`src/rtl/ni_inject_queue.sv`:
```
// ni_inject_queue: NI injection FIFO with paced valid/ready output register.
// Define NI_SELF_DROP_EN to filter flits addressed to LOCAL_ID.
module ni_inject_queue #(
    parameter int         DEPTH    = 8,
    parameter int         INJ_GAP  = 0,
    parameter logic [3:0] LOCAL_ID = 4'd0
) (
    input  logic                   clk,
    input  logic                   rst,
    input  logic [19:0]            in_data,
    input  logic                   in_valid,
    output logic [19:0]            flit_out,
    output logic                   flit_valid,
    input  logic                   flit_ready,
    output logic [$clog2(DEPTH):0] fifo_count,
    output logic                   overflow,
    output logic [15:0]            inj_count,
    output logic [15:0]            drop_count,
    output logic                   idle
);
    localparam int AW = $clog2(DEPTH);
    localparam logic [AW:0] FULL_CNT = (AW + 1)'(DEPTH);

    typedef enum logic [1:0] {IDLE, SEND, GAP} state_t;

    state_t        state, state_nx;
    logic [19:0]   mem [DEPTH];
    logic [AW-1:0] wr_ptr, rd_ptr, rd_nxt;
    logic [7:0]    gap_cnt, gap_nx;
    logic          full, pop, push, drop, accept;
    logic          rem_nz, avail, load, valid_nx;
    logic [19:0]   load_data;

`ifdef NI_SELF_DROP_EN
    logic [15:0] self_count;
    logic        self_hit;

    assign self_hit = in_valid && (in_data[3:0] == LOCAL_ID);
    assign accept   = in_valid && !self_hit;

    always_ff @(posedge clk or negedge rst) begin
        if (!rst)
            self_count <= '0;
        else if (self_hit && self_count != 16'hFFFF)
            self_count <= self_count + 16'd1;
    end
`else
    logic unused_local_id;

    assign unused_local_id = ^LOCAL_ID;
    assign accept          = in_valid;
`endif

    assign full   = (fifo_count == FULL_CNT);
    assign pop    = flit_valid && flit_ready;
    assign push   = accept && (!full || pop);
    assign drop   = accept && full && !pop;
    assign rd_nxt = rd_ptr + 1'b1;
    assign idle   = (fifo_count == '0) && (state == IDLE);

    // Head candidate once the current head (if popped) has left the queue.
    always_comb begin
        rem_nz    = pop ? (fifo_count > 1) : (fifo_count != '0);
        avail     = rem_nz || push;
        load_data = in_data;
        if (rem_nz)
            load_data = pop ? mem[rd_nxt] : mem[rd_ptr];
    end

    always_comb begin
        state_nx = state;
        gap_nx   = gap_cnt;
        valid_nx = flit_valid;
        load     = 1'b0;
        unique case (state)
            IDLE: begin
                if (avail) begin
                    state_nx = SEND;
                    valid_nx = 1'b1;
                    load     = 1'b1;
                end
            end
            SEND: begin
                if (pop) begin
                    if (INJ_GAP == 0) begin
                        if (avail) begin
                            load = 1'b1;
                        end else begin
                            state_nx = IDLE;
                            valid_nx = 1'b0;
                        end
                    end else begin
                        state_nx = GAP;
                        valid_nx = 1'b0;
                        gap_nx   = 8'(INJ_GAP);
                    end
                end
            end
            GAP: begin
                gap_nx = gap_cnt - 8'd1;
                if (gap_cnt <= 8'd1) begin
                    gap_nx = '0;
                    if (avail) begin
                        state_nx = SEND;
                        valid_nx = 1'b1;
                        load     = 1'b1;
                    end else begin
                        state_nx = IDLE;
                    end
                end
            end
            default: begin
                state_nx = IDLE;
                valid_nx = 1'b0;
            end
        endcase
    end

    always_ff @(posedge clk) begin
        if (push)
            mem[wr_ptr] <= in_data;
    end

    always_ff @(posedge clk or negedge rst) begin
        if (!rst) begin
            state      <= IDLE;
            gap_cnt    <= '0;
            wr_ptr     <= '0;
            rd_ptr     <= '0;
            fifo_count <= '0;
            flit_out   <= '0;
            flit_valid <= 1'b0;
            overflow   <= 1'b0;
            inj_count  <= '0;
            drop_count <= '0;
        end else begin
            state      <= state_nx;
            gap_cnt    <= gap_nx;
            flit_valid <= valid_nx;
            if (load)
                flit_out <= load_data;
            if (push)
                wr_ptr <= wr_ptr + 1'b1;
            if (pop)
                rd_ptr <= rd_nxt;
            if (push && !pop)
                fifo_count <= fifo_count + 1'b1;
            else if (pop && !push)
                fifo_count <= fifo_count - 1'b1;
            if (drop)
                overflow <= 1'b1;
            if (pop && inj_count != 16'hFFFF)
                inj_count <= inj_count + 16'd1;
            if (drop && drop_count != 16'hFFFF)
                drop_count <= drop_count + 16'd1;
        end
    end
endmodule

```
`config.mk`:
```
export PLATFORM = ihp-sg13g2
export DESIGN_NAME = ni_inject_queue
export DESIGN_NICKNAME = d
export VERILOG_FILES = /design/src/rtl/ni_inject_queue.sv
export SDC_FILE = /design/constraint.sdc
export NUM_CORES = 1
export LEC_CHECK = 0
export BUFFER_PORTS_ARGS = -buffer_cell sg13g2_buf_1
export CAP_MARGIN = 20
export CORE_UTILIZATION = 45
export CTS_CLUSTER_SIZE = 5
export DETAILED_ROUTE_END_ITERATION = 10
export GPL_TIMING_DRIVEN = 0
export PLACE_DENSITY = 0.74
export RECOVER_POWER = 100
export SLEW_MARGIN = 15
export SYNTH_ARGS = -nofsm -noshare
export SYNTH_HDL_FRONTEND = slang
export SYNTH_SLANG_ARGS = --single-unit
```
`constraint.sdc`:
```
create_clock -name clk -period 3.3 [get_ports clk]
set_input_delay 0.66 -clock clk [delete_from_list [all_inputs] [get_ports clk]]
set_output_delay 0.66 -clock clk [all_outputs]
set_load 0.05 [all_outputs]
```
# After elaboration in Yosys (flattened, before gate mapping)

Memories as Yosys holds them, arrays and structs flattened.
Cells that the tools add are included.

$add $sub $neg: 7
Muxes and demuxes: 23
Reductions and logical operators: 20
Equal/unequal tests: 9
$lt $le $gt $ge: 2

Operators with widths:

| cell                                                            | count |
|---|---|
| 2-to-1 mux 20 bit                                               | 2 |
| adder 16 x 1 -> 16 bit (second input constant)                  | 2 |
| inequality test 16 bit (second input constant)                  | 2 |
| 2-to-1 mux 1 bit                                                | 11 |
| logical AND 1 bit                                               | 9 |
| less-or-equal comparator 8 x 1 -> 1 bit (second input constant) | 1 |
| 2-to-1 mux 2 bit                                                | 4 |
| 2-to-1 mux 4 bit                                                | 2 |
| 2-to-1 mux 8 bit                                                | 1 |
| inequality test 2 bit (second input constant)                   | 4 |
| subtractor 8 x 1 -> 8 bit (second input constant)               | 1 |
| adder 3 x 1 -> 3 bit (second input constant)                    | 2 |
| one-hot mux 1 bit (3 select lines)                              | 2 |
| one-hot mux 2 bit (3 select lines)                              | 1 |
| adder 4 x 1 -> 4 bit (second input constant)                    | 1 |
| equality test 4 bit (second input constant)                     | 1 |
| greater-than comparator 4 x 1 -> 1 bit (second input constant)  | 1 |
| logical NOT 4 bit                                               | 1 |
| AND reduction 4 bit                                             | 1 |
| nonzero test 4 bit                                              | 1 |
| subtractor 4 x 1 -> 4 bit (second input constant)               | 1 |
| logical NOT 1 bit                                               | 3 |
| AND reduction 3 bit                                             | 1 |
| equality test 2 x 1 -> 1 bit (second input constant)            | 1 |
| other kinds (4)                                                 | 5 |

Memories kept: 1
Input port bits: 24
Output and inout port bits: 59
Memory bits (writable): 160
Register bits after elaboration: 74
Word-level logic and storage cells: 72

Memory list:

| name | words | width | rd ports | clocked after memory_dff | wr ports | RTL line | RTL |
|---|---|---|---|---|---|---|---|
| mem  | 8     | 20    | 2        | 0                        | 1        | 27       | `logic [19:0] mem [DEPTH];` |

# Logic depth before layout (Yosys ltp)

Word-level depth: 8
Gate-level depth with buffers: 10
Depth with buffers taken out: 6

# Worst setup path before layout

Ideal clock, no wire load.

Path kind: register to output
Start: reg fifo_count[1]
End: out idle
Setup slack: 1,500 ps
Data arrival time: 1,140 ps
Path buffers: 2
Required time: 2,640 ps
Cell stages (with the launch flop): 5
Path through: dfrbpq_1 buf_8 or3_1 buf_2 nor3_1

Longest elaborated chain between the ends: 2

Ends and longest elaborated chain:

| element                | RTL line | RTL |
|---|---|---|
| from (decl)            | 15       | `output logic [$clog2(DEPTH):0] fifo_count,` |
| from (signal assigned) | 147      | `fifo_count <= fifo_count + 1'b1;` |
| from (signal assigned) | 149      | `fifo_count <= fifo_count - 1'b1;` |
| logical NOT 4 bit      | 59       | `assign idle = (fifo_count == '0) && (state == IDLE);` |
| logical AND 1 bit      | 59       |  |
| to (decl)              | 19       | `output logic idle` |

No other way between the ends.

# Final worst setup path

Start: reg rd_ptr[0]
End: reg flit_out[7]

Longest elaborated chain between the ends: 4

Ends and longest elaborated chain:

| element                    | RTL line | RTL |
|---|---|---|
| from (decl)                | 28       | `logic [AW-1:0] wr_ptr, rd_ptr, rd_nxt;` |
| from (signal assigned)     | 145      | `rd_ptr <= rd_nxt;` |
| adder 3 x 1 -> 3 bit       | 58       | `assign rd_nxt = rd_ptr + 1'b1;` |
| memory read (8 x 20 bit) * | -        |  |
| 2-to-1 mux 20 bit *        | 67       | `load_data = pop ? mem[rd_nxt] : mem[rd_ptr];` |
| 2-to-1 mux 20 bit *        | 66       | `if (rem_nz)` |
| to (signal assigned)       | 141      | `flit_out <= load_data;` |
| to (decl)                  | 12       | `output logic [19:0] flit_out,` |

Mark *: on every way between the ends. The rest lies on a longest branch, timed or not.
A chain may end at the register's enable or synchronous reset.

==> run_results.csv <==
group,metric,value,unit
floorplan,coreArea,45200,µm²
finish,fin_util,55.7,%
floorplan,start_util,45.7,%
yosys,synthTopCellsByCount,"225 x dfrbpq_1, 186 x mux2_1, 63 x a21oi_1",
setup_path,r2r_start,"rd_ptr[0]$_DFFE_PN0P_",
grt,grt_max_degree,9,
setup_path,endpoint_kind,"flop",
floorplan,io_pins,83,
worst_hold_path,whs_endpoint,"overflow$_DFFE_PN0P_",
grt,grt_pass1_wl,69300,µm
drt,drt_iter0_drc,521,
yosys,post_synth_num_cell_types,36,
place,pre_cts_ws,851,ps
clock_tree,cts_setup_buffers,0,
drt,first_pass_iters,5,
yosys,ys_ff_latch,225,
grt,grt_pass1_vias,8870,
drt,vias,8668,
clock_tree,insertion_delay,320,ps
timing,fmax,389,MHz
clock_tree,hold_buffers,0,
finish,area_growth,22.0,%
timing,drv_fanout,0,
floorplan,die_x,249,µm
drt,wl_metal4,2180,µm
clock_tree,cts_buffers,54,
grt,grt.total_usage,9.90,%
timing,whs,275,ps
setup_path,r2r_slack,730,ps
floorplan,tap_cells,0,
drt,ant_nets,0,
timing,period_share,77.9,%
clock_tree,htreeDepth,3,
finish,antenna_cells,0,
timing,finalHoldViolCount,0,
yosys,synth_area,20700,µm²
yosys,synth_cells,951,
yosys,synth_area_per_cell,21.7,µm²
worst_hold_path,hold_path.class,"flop to flop",
setup_path,worstRegToRegCells,10,
clock_tree,cts.sink_count,225,
setup_path,crit_fanout,8,
yosys,synth_most_common_cell,"dfrbpq_1",
run,drv_cap,0,
timing,maxSlewHeadroom,79.9,%
drt,wl_per_cell,35.7,µm
finish,instances_no_fill,1317,
timing,layout_min_cycle_time,2570,ps
place,hpwl,35400,µm
yosys,synth.yosys.seq_area_share,53.4,%
pwr,p_per_area,522,nW/µm²
worst_hold_path,min-delay-start,"overflow$_DFFE_PN0P_",
drt,highest_layer,"Metal5",
grt,antenna_found_initial,0,
timing,tns,0,ps
yosys,yosys.area.top_type,"dfrbpq_1",
timing,fin_ws,730,ps
finish,fin_nets,1340,
floorplan,die_y,249,µm
drt,drt-metal2-wl,23400,µm
drt,via_per_inst,6.58,
clock_tree,path_clk_slew,20,ps
clock_tree,cts_tree,"built",
timing,skew,13.0,ps
setup_path,setup.worst_path.start_class,"flop",
setup_path,critPathKind,"flop to flop",
yosys,synth_top_area_share,53.4,%
setup_path,arrival,2760,ps
clock_tree,ctsResizeCount,0,
drt,wirelength,47000,µm
pwr,ir_drop,6.49,mV
timing,setup_viol,0,
clock_tree,clk_path_buf_depth,3,
timing,rsz0062_at_grt,"false",
timing,tightest_slew,505,ps
setup_path,r2r_end,"flit_out[7]$_DFFE_PN0P_",
yosys,yosys_warnings,1,
setup_path,critical_path_required,3490,ps
clock_tree,cts-root-buf,"buf_8",
drt,route.metal3.wl,21300,µm
worst_hold_path,holdPathStages,1,
floorplan,rows,56,
yosys,ys_top_cells_by_area,"dfrbpq_1 53%, mux2_1 16%, mux4_1 7.0%",
drt,drc,0,
place,gp_congestion,0.463,
grt,grt.overflow.total,0,
floorplan,dieArea,62100,µm²
finish,drive_gt1_share,5.62,%
pwr,leakage,1440,nW
place,io_buffer_count,61,
yosys,synth_flop_cell,"dfrbpq_1",
run_status,status,"completed",
place,dp_cells,1260,
timing,maxSlewViolCount,0,
[kinds of logic after synthesis]
| logic type | synth area share (%) |
|---|---|
| mux | 23.4 |
| flops | 53.4 |
| simple gates | 8.38 |
| other cells | 0.0351 |
| buf+inv | 4.15 |
| compound gates | 8.38 |
| xor+xnor | 2.32 |
[registers in the layout, summed over array words and instances (netlist names)]
name	flops
inj_count	16
flit_valid	1
fifo_count	4
flit_out	20
rd_ptr	3
state	1
drop_count	16
wr_ptr	3
mem	160
overflow	1
[worst max-delay path: stages, from the launching register on]
cell,delay (ps)
dfrbpq_1,160
buf_1,120
buf_1,210
buf_1,310
buf_1,210
buf_1,340
buf_1,240
buf_1,360
mux4_1,220
a221oi_1,170
a21oi_1,90
[layer usage]
layer   up-vias  track usage, %
Metal1     4250               -
Metal2     4087            23.8
Metal3      321            16.0
Metal4       10           0.364
Metal5        -           0.135
[where the power goes]
| group | total [mW] | internal, mW | switching [mW] |
|---|---|---|---|
| registers | 5.91 | 5.36 | 0.555 |
| logic | 3.98 | 1.90 | 2.08 |
| clock network | 3.26 | 2.30 | 0.967 |
[area by class of cell]
class	count	area [µm²]
Timing Repair Buffer	150	1090
Sequential cell	225	11000
Tie cell	160	1160
Clock buffer	57	2390
Multi-Input combinational cell	618	8750
Inverter	15	81.6
Buffer	92	697
Fill cell	2307	20000
[placed cells by master (no fill, tap or decap)]
cell type,count
buf_1,229
dfrbpq_1,225
mux2_1,186
tiehi,160
a21oi_1,63
buf_16,48
o21ai_1,42
nand2_1,39
a22oi_1,38
mux4_1,38
nand2b_1,30
nor2_1,27
xnor2_1,26
nand3_1,21
and2_1,19
a221oi_1,19
nor3_1,16
inv_1,15
buf_2,12
nand4_1,9
buf_8,9
xor2_1,7
nor2b_1,7
a21o_1,6
and3_1,5
nor4_1,5
and4_1,4
or2_1,4
nor3_2,2
or3_1,1
buf_4,1
a21oi_2,1
or4_1,1
nand3b_1,1
nor2_2,1
[worst max-delay path by stage]
| stage | startpoint | to | slack, ps | cells past startpoint |
|---|---|---|---|---|
| finish | rd_ptr[0]$_DFFE_PN0P_ | flit_out[7]$_DFFE_PN0P_ | 730 | 10 |
| global route | rd_ptr[0]$_DFFE_PN0P_ | flit_out[7]$_DFFE_PN0P_ | 630 | 10 |
| CTS | rd_ptr[1]$_DFFE_PN0P_ | flit_out[6]$_DFFE_PN0P_ | 950 | 9 |
| detailed placement | flit_ready | flit_out[6]$_DFFE_PN0P_ | 850 | 11 |
| global placement | rst | flit_out[14]$_DFFE_PN0P_ | 680 | 1 |
| floorplan | fifo_count[1]$_DFFE_PN0P_ | idle | 1500 | 4 |
[metrics by stage]
step	total power [mW]	area, µm²
2_1_floorplan	8.67	21800
3_3_place_gp	9.60	22200
3_5_place_dp	9.88	22900
4_1_cts	13.2	25300
5_1_grt	13.6	25200
6_report	13.2	25200
Power figures use the tool's default switching activity.
